`src/rtl/pipelined_cla_adder_pkg.sv`:
```
// Shared constants for the pipelined carry-lookahead adder: mode encoding,
// lookahead group size and the stage-count helper.
package pipelined_cla_adder_pkg;

   localparam logic MODE_ADD   = 1'b0;
   localparam logic MODE_SUB   = 1'b1;
   localparam int   GROUP_BITS = 4;

   function automatic int num_stages(input int width, input int groups);
      return width / (GROUP_BITS * groups);
   endfunction

endpackage

```
`src/rtl/pipelined_cla_adder_cla_group4.sv`:
```
// 4-bit carry-lookahead group: purely combinational sum plus group generate/propagate.
// No state, no flow control; the enclosing pipeline stage registers the results.
module cla_group4 (
   input  logic [3:0] a,
   input  logic [3:0] b,
   input  logic       ci,
   output logic [3:0] s,
   output logic       gg,
   output logic       gp
);

   logic [3:0] g;
   logic [3:0] p;
   logic [3:0] c;

   assign g = a & b;
   assign p = a ^ b;

   assign c[0] = ci;
   assign c[1] = g[0] | (p[0] & ci);
   assign c[2] = g[1] | (p[1] & g[0]) | (p[1] & p[0] & ci);
   assign c[3] = g[2] | (p[2] & g[1]) | (p[2] & p[1] & g[0]) | (p[2] & p[1] & p[0] & ci);

   assign s  = p ^ c;
   assign gg = g[3] | (p[3] & g[2]) | (p[3] & p[2] & g[1]) | (p[3] & p[2] & p[1] & g[0]);
   assign gp = &p;

endmodule

```
`src/rtl/pipelined_cla_adder.sv`:
```
// Pipelined CLA add/sub, L = WIDTH/(4*STAGE_GROUPS) register stages of latency.
// Global stall: every stage holds while the output beat is valid and not accepted.
module pipelined_cla_adder
   import pipelined_cla_adder_pkg::*;
#(
   parameter int WIDTH        = 32,
   parameter int STAGE_GROUPS = 2
) (
   input  logic             clk,
   input  logic             rst,
   input  logic             in_valid,
   output logic             in_ready,
   input  logic [WIDTH-1:0] a,
   input  logic [WIDTH-1:0] b,
   input  logic             cin,
   input  logic             sub,
   output logic             out_valid,
   input  logic             out_ready,
   output logic [WIDTH-1:0] s,
   output logic             cout,
   output logic             ovf,
   output logic             zero
);

   localparam int SW = GROUP_BITS * STAGE_GROUPS;
   localparam int L  = num_stages(WIDTH, STAGE_GROUPS);

   // Stage k keeps only the operand bits above its slice and only the sum bits
   // below it, so each stage's fields are packed back to back at these offsets.
   function automatic int op_off(input int k);
      int o = 0;
      for (int i = 0; i < k; i++) o += WIDTH - (i + 1) * SW;
      return o;
   endfunction

   function automatic int sum_off(input int k);
      int o = 0;
      for (int i = 0; i < k; i++) o += (i + 1) * SW;
      return o;
   endfunction

   localparam int OP_BITS  = (op_off(L - 1) > 0) ? op_off(L - 1) : 1;
   localparam int SUM_BITS = (sum_off(L - 1) > 0) ? sum_off(L - 1) : 1;
   localparam int MID      = (L > 1) ? L - 1 : 1;

   if ((WIDTH % SW) != 0 || WIDTH < SW) begin : g_bad_width
      $error("pipelined_cla_adder: WIDTH must be a non-zero multiple of 4*STAGE_GROUPS");
   end

   logic [WIDTH-1:0]    b_eff;
   logic                c_in_eff;
   logic                advance;
   logic [L-1:0]        vld_q;
   logic [L-1:0]        cry_q;
   logic [OP_BITS-1:0]  opa_q;
   logic [OP_BITS-1:0]  opb_q;
   logic [SUM_BITS-1:0] part_q;
   logic [MID-1:0]      sa_q;
   logic [MID-1:0]      sb_q;
   logic [WIDTH-1:0]    s_q;
   logic                ovf_q;
   logic                zero_q;

   assign b_eff    = (sub == MODE_SUB) ? ~b : b;
   assign c_in_eff = (sub == MODE_ADD) ? cin : 1'b1;

   assign advance  = ~vld_q[L-1] | out_ready;
   assign in_ready = advance & ~rst;

   for (genvar k = 0; k < L; k++) begin : g_stage
      localparam int REM = WIDTH - k * SW;

      logic [REM-1:0]          a_src;
      logic [REM-1:0]          b_src;
      logic                    c_src;
      logic                    sa_src;
      logic                    sb_src;
      logic                    v_src;
      logic [SW-1:0]           s_slice;
      logic [(k+1)*SW-1:0]     sum_new;
      logic [STAGE_GROUPS:0]   gc;

      if (k == 0) begin : g_head
         assign a_src   = a;
         assign b_src   = b_eff;
         assign c_src   = c_in_eff;
         assign sa_src  = a[WIDTH-1];
         assign sb_src  = b_eff[WIDTH-1];
         assign v_src   = in_valid;
         assign sum_new = s_slice;
      end else begin : g_body
         assign a_src   = opa_q[op_off(k-1) +: REM];
         assign b_src   = opb_q[op_off(k-1) +: REM];
         assign c_src   = cry_q[k-1];
         assign sa_src  = sa_q[k-1];
         assign sb_src  = sb_q[k-1];
         assign v_src   = vld_q[k-1];
         assign sum_new = {s_slice, part_q[sum_off(k-1) +: k*SW]};
      end

      // Groups inside a stage link only through their Gg/Pg, never by bit ripple.
      assign gc[0] = c_src;
      for (genvar j = 0; j < STAGE_GROUPS; j++) begin : g_grp
         logic gg;
         logic gp;

         cla_group4 u_grp (
            .a  (a_src[4*j +: 4]),
            .b  (b_src[4*j +: 4]),
            .ci (gc[j]),
            .s  (s_slice[4*j +: 4]),
            .gg (gg),
            .gp (gp)
         );

         assign gc[j+1] = gg | (gp & gc[j]);
      end

      always_ff @(posedge clk) begin
         if (rst) begin
            vld_q[k] <= 1'b0;
            cry_q[k] <= 1'b0;
         end else if (advance) begin
            vld_q[k] <= v_src;
            cry_q[k] <= gc[STAGE_GROUPS];
         end
      end

      if (k < L - 1) begin : g_fwd
         localparam int NXT = REM - SW;

         always_ff @(posedge clk) begin
            if (rst) begin
               opa_q[op_off(k) +: NXT]        <= '0;
               opb_q[op_off(k) +: NXT]        <= '0;
               part_q[sum_off(k) +: (k+1)*SW] <= '0;
               sa_q[k]                        <= 1'b0;
               sb_q[k]                        <= 1'b0;
            end else if (advance) begin
               opa_q[op_off(k) +: NXT]        <= a_src[REM-1:SW];
               opb_q[op_off(k) +: NXT]        <= b_src[REM-1:SW];
               part_q[sum_off(k) +: (k+1)*SW] <= sum_new;
               sa_q[k]                        <= sa_src;
               sb_q[k]                        <= sb_src;
            end
         end
      end else begin : g_tail
         always_ff @(posedge clk) begin
            if (rst) begin
               s_q    <= '0;
               ovf_q  <= 1'b0;
               zero_q <= 1'b0;
            end else if (advance) begin
               s_q    <= sum_new;
               ovf_q  <= (sa_src == sb_src) & (sum_new[WIDTH-1] != sa_src);
               zero_q <= ~|sum_new;
            end
         end
      end
   end

   assign out_valid = vld_q[L-1];
   assign cout      = cry_q[L-1];
   assign s         = s_q;
   assign ovf       = ovf_q;
   assign zero      = zero_q;

endmodule

```
`config.mk`:
```
export PLATFORM = ihp-sg13g2
export DESIGN_NAME = pipelined_cla_adder
export DESIGN_NICKNAME = d
export VERILOG_FILES = /design/src/rtl/pipelined_cla_adder_pkg.sv /design/src/rtl/pipelined_cla_adder_cla_group4.sv /design/src/rtl/pipelined_cla_adder.sv
export SDC_FILE = /design/constraint.sdc
export NUM_CORES = 1
export LEC_CHECK = 0
export BUFFER_PORTS_ARGS = -buffer_cell sg13g2_buf_1
export CAP_MARGIN = 20
export CORE_MARGIN = 20
export CORE_UTILIZATION = 60
export CTS_CLUSTER_DIAMETER = 80
export CTS_CLUSTER_SIZE = 7
export DETAILED_ROUTE_END_ITERATION = 6
export PLACE_DENSITY = 0.86
export SLEW_MARGIN = 30
export SYNTH_ARGS = -nofsm -noshare
export SYNTH_HDL_FRONTEND = slang
export SYNTH_SLANG_ARGS = --single-unit
```
`constraint.sdc`:
```
create_clock -name clk -period 3.4 [get_ports clk]
set_clock_uncertainty 0.2 [all_clocks]
set_input_delay 0.17 -clock clk [delete_from_list [all_inputs] [get_ports clk]]
set_output_delay 0.17 -clock clk [all_outputs]
set_load 0.005 [all_outputs]
```
# == Word level (Yosys, flattened, before mapping) ==
# Index checks and enable logic that the tools add are counted.
# op_classes
muxes,2
order_cmp,0
n_div,0
shift,0
eq_ne,2
multipliers,0
bitwise_logic,230
reduce_logical,10
n_addsub,0
# op_table
operator,count
1-bit bitwise AND,122
1-bit OR,81
4-bit XOR,16
4-bit bitwise AND,8
32-bit 2-to-1 mux,1
32-bit NOT,1
4-bit AND reduction,8
32-bit OR reduction,1
1-bit NOT,2
1-bit == test,1
1-bit zero test,1
1-bit 2-to-1 mux,1
1-bit inequality test,1
# totals
latchBits,0
ff_bits,192
memories,0
mem_bits_ro,0
mem_bits_rw,0
elab_cells,270

# == Depth between registers and ports, before layout ==
# Gate-level depths: netlist of run 1.
# logic_depth
depth_word,11
ltp_mapped,12
ltp_nobuf,9

# == Modules after synthesis ==
# From an unflattened synthesis of run 1, not the netlist that was laid out.
# unflattened
hier_cells,1193
area_unflattened_um2,19002.2
# modules_own_cells
mod,cells_per_inst,area_each_um2,seq_area_each_um2,instances
pipelined_cla_adder,865,15547.6,9111.9,1
cla_group4,41,431.8,0.0,8

# == Worst setup path before layout of run 1 ==
# Ideal clock, no wire load.
# synth_timing
kind,input port to flip-flop
startpoint,in sub
endpoint,reg part_q[7] (netlist: g_stage[1].sum_new[7])
n_path_buf,4
setup_slack_ns,1.737
arrival_time_ns,1.336
path_stages,12
t_required_ns,3.073
path_cell_list,buf_4 -> buf_8 -> and2_1 -> o21ai_1 -> and4_1 -> buf_2 -> a21o_1 -> buf_2 -> a22oi_1 -> nor3_2 -> mux2_2 -> o21ai_1
# synth_between
elab_chain_len,10
elab_cells_between_ends,26
# synth_lines
item,line_no,source
"start, declared",pipelined_cla_adder.sv:16,"input logic sub,"
32-bit 2-to-1 mux,pipelined_cla_adder.sv:64,assign b_eff = (sub == MODE_SUB) ? ~b : b;
4-bit XOR or 4-bit bitwise AND (tied branches),"pipelined_cla_adder_cla_group4.sv:17, pipelined_cla_adder_cla_group4.sv:16",
1-bit bitwise AND,pipelined_cla_adder_cla_group4.sv:25,assign gg = g[3] | (p[3] & g[2]) | (p[3] & p[2] & g[1]) | (p[3] & p[2] & p[1] & g[0]);
1-bit OR or 1-bit bitwise AND (tied branches) (2 in a row),pipelined_cla_adder_cla_group4.sv:25,
1-bit OR,pipelined_cla_adder_cla_group4.sv:25,
1-bit OR,pipelined_cla_adder.sv:116,assign gc[j+1] = gg | (gp & gc[j]);
1-bit bitwise AND,pipelined_cla_adder_cla_group4.sv:22,assign c[3] = g[2] | (p[2] & g[1]) | (p[2] & p[1] & g[0]) | (p[2] & p[1] & p[0] & ci);
1-bit OR,pipelined_cla_adder_cla_group4.sv:22,
4-bit XOR *,pipelined_cla_adder_cla_group4.sv:24,assign s = p ^ c;
"end signal, assigned by index",pipelined_cla_adder.sv:142,part_q[sum_off(k) +: (k+1)*SW] <= sum_new;
"end, declared",pipelined_cla_adder.sv:57,logic [SUM_BITS-1:0] part_q;
# Every way passes the cells marked *; elsewhere a longest branch is shown, timed or not.
# A chain may end at the register's enable or synchronous reset.

# == Worst setup path in the final report of run 1 ==
# layout_timing
startpoint,in out_ready
endpoint,reg opa_q[16] (netlist: g_stage[1].a_src[16])
# layout_between
elab_chain_len,1
# layout_lines
item,line_no,source
"start, declared",pipelined_cla_adder.sv:18,"input logic out_ready,"
1-bit OR,pipelined_cla_adder.sv:67,assign advance = ~vld_q[L-1] | out_ready;
"end signal, assigned by index",pipelined_cla_adder.sv:140,opa_q[op_off(k) +: NXT] <= a_src[REM-1:SW];
"end, declared",pipelined_cla_adder.sv:55,logic [OP_BITS-1:0] opa_q;
# Every way passes these cells.

==> summary.log, run 1 <==
[clock_tree] clock tree from TritonCTS built
[synthesis] Mapped Area 0.01749 mm^2
[timing] count of final setup violators 0
[clock_tree] number of buffers added by the clock tree synthesis step 49
[synthesis] cell type with the highest aggregate area in the netlist dfrbpq_1
[cells_and_area] number of diodes added for antenna fixing 0
[place] post-placement cell area 0.01949 mm^2
[timing] total count of max-transition violations in the final report 0
[timing] Slew headroom 0.8677
[cells_and_area] area growth from synthesis to layout 26.45%
[place] final weighted congestion in routability-driven placement 0.5336
[place] cell total after placement 1,413
[routing] drt wl/cell 21.63 um
[setup_path] crit end category flip-flop
[setup_path] start of the worst register-to-register path out_valid
[timing] Period Utilization, post-route 0.6333
[timing] Total Negative Setup Slacks 0 ps
[timing] achievable frequency 0.4644 GHz
[timing] unrepaired setup endpoints after global routing false
[setup_path] Cell Chain, Critical Path dlygate4sd3_1 > buf_1 > nor2b_1 > buf_1 > buf_1 > buf_1 > buf_1 > buf_1 > buf_1 > nand2_1 > a21oi_1
[synthesis] Netlist cell types 35
[clock_tree] clock-pin slew on the worst setup and hold paths 30 ps
[grt] first-pass GRT wire length 53,680 um
[synthesis] number of warning messages in the yosys log 1
[grt] number of antenna violations at the first check in global routing 0
[worst_hold_path] Tightest Hold Check Type in2reg
[synthesis] dominant synthesized flop cell dfrbpq_1
[routing] Metal3 wire len 13,790 um
[synthesis] leading cell type by number of instances after synthesis nand2_1
[cells_and_area] Final #Nets 1,601
[timing] Final min period 2153 ps
[clock_tree] post-CTS sizing 0
[place] count of input and output buffers 106
[worst_hold_path] HP Start a[0]
[outcome] status finished, violations left
[setup_path] required time at the endpoint of the critical path 3440 ps
[routing] Antenna Nets Post-Route 0
[worst_hold_path] Hold EP g_stage[1].sum_new[0]
[routing] Metal4 wire len 1386 um
[synthesis] most area-consuming cells after synthesis dfrbpq_1 52%, nand2_1 12%, a21oi_1 8.2%, xnor2_1 4.4%, nor2_1 4.3%
[clock_tree] Worst-Skew Late Latency 370 ps
[worst_hold_path] depth of the worst hold-timing path 5
[setup_path] Slowest Stage Delay on Critical Path 370 ps
[power] Static Leak 0.5336 uW
[setup_path] maximum fanout count along the critical path 8
[cells_and_area] final std cells w/o fill 1,535
[setup_path] critical path's most frequent cell buf_1
[grt] overall track demand over capacity in global routing 0.1005
[routing] DR iter-0 viols 422
[grt] grt ovf 0
[routing] drt via density 5.479
[clock_tree] CTS H-tree lvls 5
[synthesis] average size of a mapped cell 15.55 um^2
[routing] total DRC errors in the routed layout 0
[flow_run] max cap viols 0
[die] row cnt 44
[die] Die X 210.8 um
[routing] post-detailed-routing wire length 33,210 um
[setup_path] critical path start-end classification in2reg
[place] dpl hpwl 24,170 um
[clock_tree] maximum clock insertion buffer count 3
[outcome] violations in the final reports fanout limit
[setup_path] r2r endpoint g_stage[1].a_src[16]
[timing] slew at the pin with the worst max-slew slack 331.7 ps
[setup_path] Worst path slowest cell dlygate4sd3_1
[die] area of the core region 0.02834 mm^2
[clock_tree] clock tree root buffer cell buf_8
[die] tap cells 0
[synthesis] most common library cells after synthesis 297 x nand2_1, 186 x dfrbpq_1, 159 x a21oi_1
[clock_tree] number of clock sinks 186
[grt] via count of the first global-routing pass 8,529
[die] Die Height 210.8 um
[setup_path] count of buffer and inverter cells on the critical path 8
[setup_path] WP data arrival 2190 ps
[power] power density over cell area 256.0 mW/mm^2
[setup_path] nature of the critical path startpoint input port
[timing] Final Hold Fails 0
[synthesis] fraction of post-synthesis cell area in the top cell type by area 0.5209
[timing] number of max-fanout violations in the final report 1
[routing] First-pass DRT Iterations 4
[routing] Metal2 layer wirelength in the final routing 17,950 um
[cells_and_area] share of cells above drive strength 1 0.03713
[die] starting density of the core 0.6173
[die] IO Pins 107
[cells_and_area] final standard cell utilization of the core 0.7805
[synthesis] post-synthesis sequential area ratio 0.5209
[synthesis] Post-Synthesis Cells 1,125
[routing] number of vias in the routed layout 8,411
[power] highest ir drop seen on vdd 3.324 mV
[setup_path] flop2flop setup slack 1260 ps
[cells_and_area] area of all placed cells without fillers 0.02212 mm^2
[setup_path] Top Family by Delay on Critical Path buffers and inverters
[synthesis] synthesis-stage register bit count 186
[setup_path] logic depth of the worst register-to-register path 9
[die] Die Area 0.04442 mm^2
[grt] pin count of the biggest net entering global routing 17
[cells in the final DEF, fill, tap and decap left out, drive strengths merged]
cell and count:
or2 13, tiehi 186, nor2b 4, nand3 6, inv 16, xnor2 53, a21o 9, dfrbpq 186
or3 3, nor2 104, and3 2, nand4 5, nor3 49, buf 248, and4 1, xor2 40
and2 8, a21oi 161, mux2 2, o21ai 41, a221oi 6, nand2b 9, or4 1, a22oi 4
nand3b 3, nor4 11, nand2 297, dlygate4sd3 67
[cells by family after synthesis]
kind of cell	after synthesis	share of synthesized area
other cells	1	0.0004149
simple gates	516	0.2317
flops	186	0.5209
mux	2	0.002178
compound gates	221	0.1194
xor+xnor	93	0.07716
buf+inv	106	0.04833
[worst register-to-register path: stages (launching register included)]
cell and delay (ps):
dfrbpq_1 190, nor2b_1 300, buf_1 220, buf_1 170
buf_1 190, buf_1 170, buf_1 190, buf_1 180
nand2_1 90, a21oi_1 100
[layer usage]
layer	GRT usage	up-vias	part of all wire
Metal5	0	-	0.0023
Metal1	-	4451	-
Metal3	0.1458	218	0.42
Metal4	0.001790	4	0.042
Metal2	0.2686	3738	0.54
[registers in the layout, summed over array words and instances (netlist names)]
register / count
g_stage.a_src: 48
g_stage.b_src: 48
g_stage.sum_new: 48
s: 32
g_stage.c_src: 3
g_stage.v_src: 3
cout: 1
out_valid: 1
ovf: 1
zero: 1
[final cells by class]
| cell class | instances | area [um^2] |
|---|---|---|
| Fill cell | 1184 | 6220 |
| Timing Repair Buffer | 266 | 2538 |
| Sequential cell | 186 | 9112 |
| Inverter | 10 | 54.43 |
| Clock buffer | 49 | 1504 |
| Tie cell | 186 | 1350 |
| Clock inverter | 6 | 32.66 |
| Multi-Input combinational cell | 832 | 7530 |
[where the power goes]
group | switching [uW] | internal, uW | total (uW)
combinational | 215 | 191 | 406
sequential | 65.1 | 3130 | 3190
clock | 666 | 1400 | 2070
total | 946 | 4720 | 5660
[worst max-delay path by stage]
stage / from / end / slack (ps) / cells after the start
2_1_floorplan: sub / g_stage[1].sum_new[7] / 1740 / 12
3_3_place_gp: out_ready / g_stage[1].b_src[18] / 1360 / 10
4_1_cts: out_ready / g_stage[2].b_src[12] / 1270 / 11
5_1_grt: out_valid / g_stage[2].b_src[12] / 1130 / 9
3_5_place_dp: out_ready / g_stage[1].a_src[16] / 1300 / 10
6_report: out_ready / g_stage[1].a_src[16] / 1250 / 11
[through the flow]
stage          hold slack (ps)  power (uW)  setup slack, ps
3_5_place_dp             84.14        3551             1298
4_1_cts                  20.44        5670             1267
5_1_grt                  84.60        5829             1130
3_3_place_gp             82.29        3534             1357
6_report                 37.51        5662             1247
2_1_floorplan            70.12        3450             1737
[repair_timing]
action | CTS | global route
hold buffers | 67 | 0
setup buffers | 0 | 0
hold endpoints to repair | 59 | 0
endpoints found under the setup margin | 0 | 0
No activity file was read; power rests on OpenSTA's default activity.
==> run 2, diff against run 1 <==
--- a/config.mk
+++ b/config.mk
@@ -8,11 +8,11 @@
 export BUFFER_PORTS_ARGS = -buffer_cell sg13g2_buf_1
 export CAP_MARGIN = 20
 export CORE_MARGIN = 20
-export CORE_UTILIZATION = 60
+export CORE_UTILIZATION = 59
 export CTS_CLUSTER_DIAMETER = 80
 export CTS_CLUSTER_SIZE = 7
 export DETAILED_ROUTE_END_ITERATION = 6
-export PLACE_DENSITY = 0.86
+export PLACE_DENSITY = 0.84
 export SLEW_MARGIN = 30
 export SYNTH_ARGS = -nofsm -noshare
 export SYNTH_HDL_FRONTEND = slang
==> constraint.sdc (replaced) <==
create_clock -name clk -period 2.2 [get_ports clk]
set_clock_uncertainty 0.2 [all_clocks]
set_input_delay 0.11 -clock clk [delete_from_list [all_inputs] [get_ports clk]]
set_output_delay 0.11 -clock clk [all_outputs]
set_load 0.005 [all_outputs]
==> summary.log, run 2 (same netlist as run 1, synthesis figures left out) <==
[outcome] status finished, violations left [unchanged]
[outcome] violations in the final reports fanout limit [unchanged]
[place] dpl hpwl 23,480 um [was 24,170 um]
[routing] Antenna Nets Post-Route 0 [unchanged]
[timing] total count of max-transition violations in the final report 0 [unchanged]
[timing] count of final setup violators 0 [unchanged]
[grt] pin count of the biggest net entering global routing 17 [unchanged]
[clock_tree] maximum clock insertion buffer count 3 [unchanged]
[die] Die X 212.2 um [was 210.8 um]
[place] cell total after placement 1,417 [was 1,413]
[cells_and_area] number of diodes added for antenna fixing 0 [unchanged]
[power] Static Leak 0.5353 uW [was 0.5336 uW]
[routing] Metal4 wire len 1149 um [was 1386 um]
[cells_and_area] most frequent cells in the layout 297 x nand2_1, 205 x buf_1, 186 x dfrbpq_1, 186 x tiehi, 159 x a21oi_1 [was 297 x nand2_1, 199 x buf_1, 186 x dfrbpq_1, 186 x tiehi, 159 x a21oi_1]
[routing] Metal2 layer wirelength in the final routing 17,610 um [was 17,950 um]
[die] area of the core region 0.02858 mm^2 [was 0.02834 mm^2]
[timing] number of max-fanout violations in the final report 1 [unchanged]
[routing] Metal3 wire len 14,310 um [was 13,790 um]
[clock_tree] clock tree root buffer cell buf_8 [unchanged]
[worst_hold_path] Hold EP g_stage[1].sum_new[3] [was g_stage[1].sum_new[0]]
[setup_path] critical path start-end classification in2reg [unchanged]
[cells_and_area] commonest non-fill, non-tap cell in the layout nand2_1 [unchanged]
[setup_path] Cell Chain, Critical Path dlygate4sd3_1 > buf_1 > a21oi_1 > a22oi_1 > o21ai_1 > a21oi_2 > a22oi_1 > nor3_2 > a21oi_1 > dlygate4sd3_1 > a21oi_1 > dlygate4sd3_1 [was dlygate4sd3_1 > buf_1 > nor2b_1 > buf_1 > buf_1 > buf_1 > buf_1 > buf_1 > buf_1 > nand2_1 > a21oi_1]
[worst_hold_path] HP Start b[3] [was a[0]]
[die] row cnt 44 [unchanged]
[setup_path] WP data arrival 2180 ps [was 2190 ps]
[grt] first-pass GRT wire length 53,330 um [was 53,680 um]
[cells_and_area] Final #Nets 1,627 [was 1,601]
[cells_and_area] final standard cell utilization of the core 0.7871 [was 0.7805]
[die] Die Height 212.2 um [was 210.8 um]
[die] IO Pins 107 [unchanged]
[worst_hold_path] depth of the worst hold-timing path 6 [was 5]
[place] count of input and output buffers 106 [unchanged]
[routing] number of vias in the routed layout 8,485 [was 8,411]
[timing] Slew headroom 0.8955 [was 0.8677]
[setup_path] logic depth of the worst register-to-register path 7 [was 9]
[timing] Final Hold Fails 0 [unchanged]
[die] tap cells 0 [unchanged]
[timing] slew at the pin with the worst max-slew slack 262.1 ps [was 331.7 ps]
[timing] Total Negative Setup Slacks 0 ps [unchanged]
[setup_path] nature of the critical path startpoint input port [unchanged]
[routing] drt wl/cell 21.19 um [was 21.63 um]
[grt] overall track demand over capacity in global routing 0.09881 [was 0.1005]
[power] highest ir drop seen on vdd 20.34 mV [was 3.324 mV]
[setup_path] count of buffer and inverter cells on the critical path 4 [was 8]
[setup_path] crit end category flip-flop [unchanged]
[setup_path] start of the worst register-to-register path out_valid [unchanged]
[cells_and_area] area growth from synthesis to layout 28.59% [was 26.45%]
[routing] DR iter-0 viols 356 [was 422]
[setup_path] Slowest Stage Delay on Critical Path 390 ps [was 370 ps]
[setup_path] required time at the endpoint of the critical path 2250 ps [was 3440 ps]
[cells_and_area] share of cells above drive strength 1 0.03780 [was 0.03713]
[setup_path] maximum fanout count along the critical path 5 [was 8]
[clock_tree] CTS H-tree lvls 5 [unchanged]
[cells_and_area] final std cells w/o fill 1,561 [was 1,535]
[timing] Final min period 2129 ps
[clock_tree] clock-pin slew on the worst setup and hold paths 30 ps [about the same]
[timing] achievable frequency 0.4697 GHz
[flow_run] max cap viols 0 [unchanged]
[routing] First-pass DRT Iterations 4 [unchanged]
[setup_path] r2r endpoint g_stage[1].c_src [was g_stage[1].a_src[16]]
[timing] Period Utilization, post-route 0.9677
[setup_path] Top Family by Delay on Critical Path buffers and inverters [unchanged]
[die] starting density of the core 0.6121 [was 0.6173]
[grt] via count of the first global-routing pass 8,766 [was 8,529]
[setup_path] Worst path slowest cell dlygate4sd3_1 [unchanged]
[clock_tree] Worst-Skew Late Latency 370 ps [about the same]
[routing] post-detailed-routing wire length 33,080 um [was 33,210 um]
[power] power density over cell area 391.9 mW/mm^2 [was 256.0 mW/mm^2]
[die] Die Area 0.04503 mm^2 [was 0.04442 mm^2]
[grt] number of antenna violations at the first check in global routing 0 [unchanged]
[routing] drt via density 5.436 [was 5.479]
[timing] hold slack final 22.98 ps [was 37.51 ps]
[clock_tree] number of clock sinks 186 [unchanged]
[worst_hold_path] Tightest Hold Check Type in2reg [unchanged]
[routing] total DRC errors in the routed layout 0 [unchanged]
[grt] grt ovf 0 [unchanged]
[place] final weighted congestion in routability-driven placement 0.5208 [was 0.5336]
[clock_tree] number of buffers added by the clock tree synthesis step 49 [unchanged]
[setup_path] flop2flop setup slack 260 ps [was 1260 ps]
[place] post-placement cell area 0.01952 mm^2 [was 0.01949 mm^2]
[cells_and_area] area of all placed cells without fillers 0.02250 mm^2 [was 0.02212 mm^2]
[clock_tree] clock tree from TritonCTS built [unchanged]
==> run 2: repair_timing <==
| action | CTS | global route |
|---|---|---|
| endpoints found under the hold margin | 69 | 0 |
| hold buffers | 87 | 0 |
| endpoints found under the setup margin | 0 | 2 |
| setup buffers | 0 | 2 |
| resized for setup | 0 | 2 |
==> run 2: metrics by stage <==
stage | setup slack (ps) | power (uW)
floorplan | 596.7 | 5332
global placement | 489.9 | 5462
detailed placement | 437.8 | 5483
CTS | 118.3 | 8810
global route | -3.005 | 9064
finish | 71.07 | 8817
==> run 2: worst register-to-register path: cells and delay by family (launching register included) <==
| family | cells | stage delay [ps] |
|---|---|---|
| buffers and inverters | 4 | 1110 |
| flip-flops | 1 | 190 |
| AND/OR/NAND/NOR | 1 | 180 |
| AO/OA/AOI/OAI | 2 | 150 |
==> run 2: how the worst max path moves through the flow <==
stage | from | endpoint | cells after the start
finish | a[4] | g_stage[1].c_src | 12
global route | a[4] | g_stage[1].c_src | 12
CTS | a[4] | g_stage[1].c_src | 12
detailed placement | a[0] | g_stage[1].sum_new[7] | 10
global placement | a[0] | g_stage[1].sum_new[7] | 10
floorplan | sub | g_stage[1].sum_new[7] | 12
==> run 2: cell type report <==
type                       instances  area (um^2)
fill                            1151         6084
clock inverter                     6        32.66
clock buffer                      49         1504
tie                              186         1350
multi-input combinational        832         7535
timing repair buffer             292         2908
sequential                       186         9112
inverter                          10        54.43
==> run 2: power by group <==
part           total, uW  internal, uW  switching, uW
logic                676           340            336
registers           4930          4830            100
clock network       3210          2160           1050
total               8820          7330           1480
==> run 2: per-layer routing <==
metal / share of wire / global-route usage
Metal2: 0.53 / 0.2511
Metal3: 0.43 / 0.1518
Metal4: 0.035 / 0.004046
Metal5: 0.00033 / 0
==> run 3, diff against run 2 <==
--- a/config.mk
+++ b/config.mk
@@ -13,6 +13,8 @@
 export CTS_CLUSTER_SIZE = 7
 export DETAILED_ROUTE_END_ITERATION = 6
 export PLACE_DENSITY = 0.84
+export RECOVER_POWER = 50
+export REMOVE_ABC_BUFFERS = 1
 export SLEW_MARGIN = 30
 export SYNTH_ARGS = -nofsm -noshare
 export SYNTH_HDL_FRONTEND = slang
==> summary.log, run 3 (same netlist as run 1, synthesis figures left out) <==
[timing] slack of the critical path 122.9 ps [was 71.07 ps]
[grt] first-pass GRT wire length 52,400 um [was 53,330 um]
[grt] pin count of the biggest net entering global routing 17 [unchanged]
[place] count of input and output buffers 106 [unchanged]
[cells_and_area] final std cells w/o fill 1,545 [was 1,561]
[setup_path] required time at the endpoint of the critical path 2240 ps [was 2250 ps]
[routing] Metal4 wire len 1363 um [was 1149 um]
[setup_path] Cell Chain, Critical Path dlygate4sd3_1 > buf_1 > and2_1 > nor2b_1 > o21ai_1 > nand4_1 > a21oi_2 > a22oi_1 > nor3_2 > a21oi_1 > dlygate4sd3_1 > a21oi_1 [was dlygate4sd3_1 > buf_1 > a21oi_1 > a22oi_1 > o21ai_1 > a21oi_2 > a22oi_1 > nor3_2 > a21oi_1 > dlygate4sd3_1 > a21oi_1 > dlygate4sd3_1]
[power] Static Leak 0.5464 uW [was 0.5353 uW]
[routing] First-pass DRT Iterations 4 [unchanged]
[die] area of the core region 0.02858 mm^2 [unchanged]
[clock_tree] CTS H-tree lvls 5 [unchanged]
[cells_and_area] number of diodes added for antenna fixing 0 [unchanged]
[setup_path] capturing element of the worst setup path g_stage[1].c_src [unchanged]
[timing] achievable frequency 0.4815 GHz [was 0.4697 GHz]
[timing] total count of max-transition violations in the final report 0 [unchanged]
[timing] unrepaired setup endpoints after global routing false
[setup_path] critical path start-end classification in2reg [unchanged]
[die] row cnt 44 [unchanged]
[routing] drt via density 5.449 [was 5.436]
[die] starting density of the core 0.6121 [unchanged]
[grt] overall track demand over capacity in global routing 0.09775 [was 0.09881]
[die] Die Height 212.2 um [unchanged]
[place] final weighted congestion in routability-driven placement 0.5357 [was 0.5208]
[worst_hold_path] Tightest Hold Check Type in2reg [unchanged]
[cells_and_area] area used by multi-input combinational logic 0.007530 mm^2 [was 0.007535 mm^2]
[setup_path] WP data arrival 2120 ps [was 2180 ps]
[outcome] status finished, violations left [unchanged]
[timing] Final Hold Fails 0 [unchanged]
[setup_path] logic depth of the worst register-to-register path 8 [was 7]
[routing] post-detailed-routing wire length 32,710 um [was 33,080 um]
[cells_and_area] final standard cell utilization of the core 0.7781 [was 0.7871]
[timing] number of max-fanout violations in the final report 1 [unchanged]
[grt] number of antenna violations at the first check in global routing 0 [unchanged]
[setup_path] nature of the critical path startpoint input port [unchanged]
[power] power density over cell area 395.1 mW/mm^2 [was 391.9 mW/mm^2]
[cells_and_area] area growth from synthesis to layout 27.12% [was 28.59%]
[cells_and_area] share of cells above drive strength 1 0.03689 [was 0.03780]
[clock_tree] clock tree from TritonCTS built [unchanged]
[cells_and_area] most frequent cells in the layout 297 x nand2_1, 204 x buf_1, 186 x dfrbpq_1, 186 x tiehi, 159 x a21oi_1 [was 297 x nand2_1, 205 x buf_1, 186 x dfrbpq_1, 186 x tiehi, 159 x a21oi_1]
[timing] Period Utilization, post-route 0.9441 [was 0.9677]
[timing] hold slack final 23.78 ps [was 22.98 ps]
[cells_and_area] Final #Nets 1,611 [was 1,627]
[timing] slew at the pin with the worst max-slew slack 291.2 ps [was 262.1 ps]
[setup_path] Worst path slowest cell dlygate4sd3_1 [unchanged]
[routing] top routing layer in use Metal5 [unchanged]
[cells_and_area] commonest non-fill, non-tap cell in the layout nand2_1 [unchanged]
[routing] number of vias in the routed layout 8,419 [was 8,485]
[setup_path] flop2flop setup slack 300 ps [was 260 ps]
[clock_tree] number of clock sinks 186 [unchanged]
[cells_and_area] sequential cell area 0.009112 mm^2 [unchanged]
[die] IO Pins 107 [unchanged]
[setup_path] start of the worst register-to-register path out_valid [unchanged]
[clock_tree] clock-pin slew on the worst setup and hold paths 30 ps [about the same]
[power] overall power after layout 8787 uW [was 8817 uW]
[place] pre-CTS setup slack 390.6 ps [was 437.8 ps]
[routing] Metal3 wire len 12,720 um [was 14,310 um]
[power] highest ir drop seen on vdd 12.82 mV [was 20.34 mV]
[setup_path] crit end category flip-flop [unchanged]
[timing] Final min period 2077 ps [was 2129 ps]
[outcome] violations in the final reports fanout limit [unchanged]
[setup_path] first element of the critical path b[1] [was a[4]]
[clock_tree] clock tree root buffer cell buf_8 [unchanged]
[setup_path] r2r endpoint g_stage[1].c_src [unchanged]
[die] Die Area 0.04503 mm^2 [unchanged]
[clock_tree] post-CTS sizing 0 [unchanged]
[die] Die X 212.2 um [unchanged]
[routing] DR iter-0 viols 443 [was 356]
[setup_path] maximum fanout count along the critical path 5 [unchanged]
[cells_and_area] FILL cells 1,179 [was 1,151]
[clock_tree] maximum clock insertion buffer count 3 [unchanged]
[routing] Metal2 layer wirelength in the final routing 18,590 um [was 17,610 um]
[clock_tree] Worst-Skew Late Latency 380 ps [was 370 ps]
[die] tap cells 0 [unchanged]
[timing] count of final setup violators 0 [unchanged]
[grt] grt ovf 0 [unchanged]
[clock_tree] setup bufs post-CTS 0 [unchanged]
[flow_run] max cap viols 0 [unchanged]
[place] cell total after placement 1,418 [was 1,417]
[clock_tree] number of buffers added by the clock tree synthesis step 49 [unchanged]
[place] dpl hpwl 23,650 um [was 23,480 um]
[setup_path] Slowest Stage Delay on Critical Path 390 ps [about the same]
[routing] total DRC errors in the routed layout 0 [unchanged]
[routing] Antenna Nets Post-Route 0 [unchanged]
[routing] drt wl/cell 21.17 um [was 21.19 um]
[timing] Slew headroom 0.8839 [was 0.8955]
[grt] via count of the first global-routing pass 8,409 [was 8,766]
[run 3: cell types whose count changed in the layout (fill, tap and decap cells not counted)]
cell / before / now
nor2b_1: 3 / 4
dlygate4sd3_1: 87 / 72
buf_1: 205 / 204
nor2b_2: 1 / 0
and4_1: 0 / 1
and4_2: 1 / 0
[run 3: how the worst min path moves through the flow]
| stage | endpoint | from | cells past startpoint |
|---|---|---|---|
| final | g_stage[1].sum_new[1] | b[0] | 5 |
| after detailed placement | g_stage[2].sum_new[2] | g_stage[1].sum_new[2] | 2 |
| after global routing | g_stage[1].sum_new[1] | b[0] | 5 |
| after floorplan | g_stage[1].a_src[0] | rst | 1 |
| after global placement | out_valid | g_stage[3].v_src | 2 |
| after CTS | g_stage[1].sum_new[1] | b[0] | 5 |
[run 3: metal layers]
layer	global-route usage	vias to the layer above
Metal5	0.0003874	-
Metal4	0.004145	3
Metal3	0.1346	196
Metal2	0.2678	3738
Metal1	-	4482
[run 3: worst max-delay path, delay by kind of cell]
kind / cells / cell delay, ps
buffers and inverters: 3 / 840
AND/OR/NAND/NOR: 4 / 590
AO/OA/AOI/OAI: 5 / 590
[run 3: layout make-up]
cell class | count | area share
tie cells | 186 | 0.06070
inverters | 10 | 0.002448
clock inverters | 6 | 0.001469
repair buffers | 276 | 0.1194
clock buffers | 49 | 0.06763
flip-flops and latches | 186 | 0.4097
multi-input cells | 832 | 0.3386
[run 3: where the power goes]
part	total (uW)	switching (uW)	internal [uW]
clock	3230	1060	2170
combinational	633	327	306
sequential	4930	97.7	4830
total	8790	1490	7300
[run 3: metrics by stage]
step	TNS, ps	cell area, um^2
after CTS	0	22260
after global placement	0	19540
after global routing	0	22240
after detailed placement	0	19540
after floorplan	-372520	18050
final	0	22240
[run 3: what timing repair did]
action / 4_1_cts / 5_1_grt
hold buffers: 72 / 0
endpoints found under the setup margin: 0 / 0
hold endpoints to repair: 68 / 0
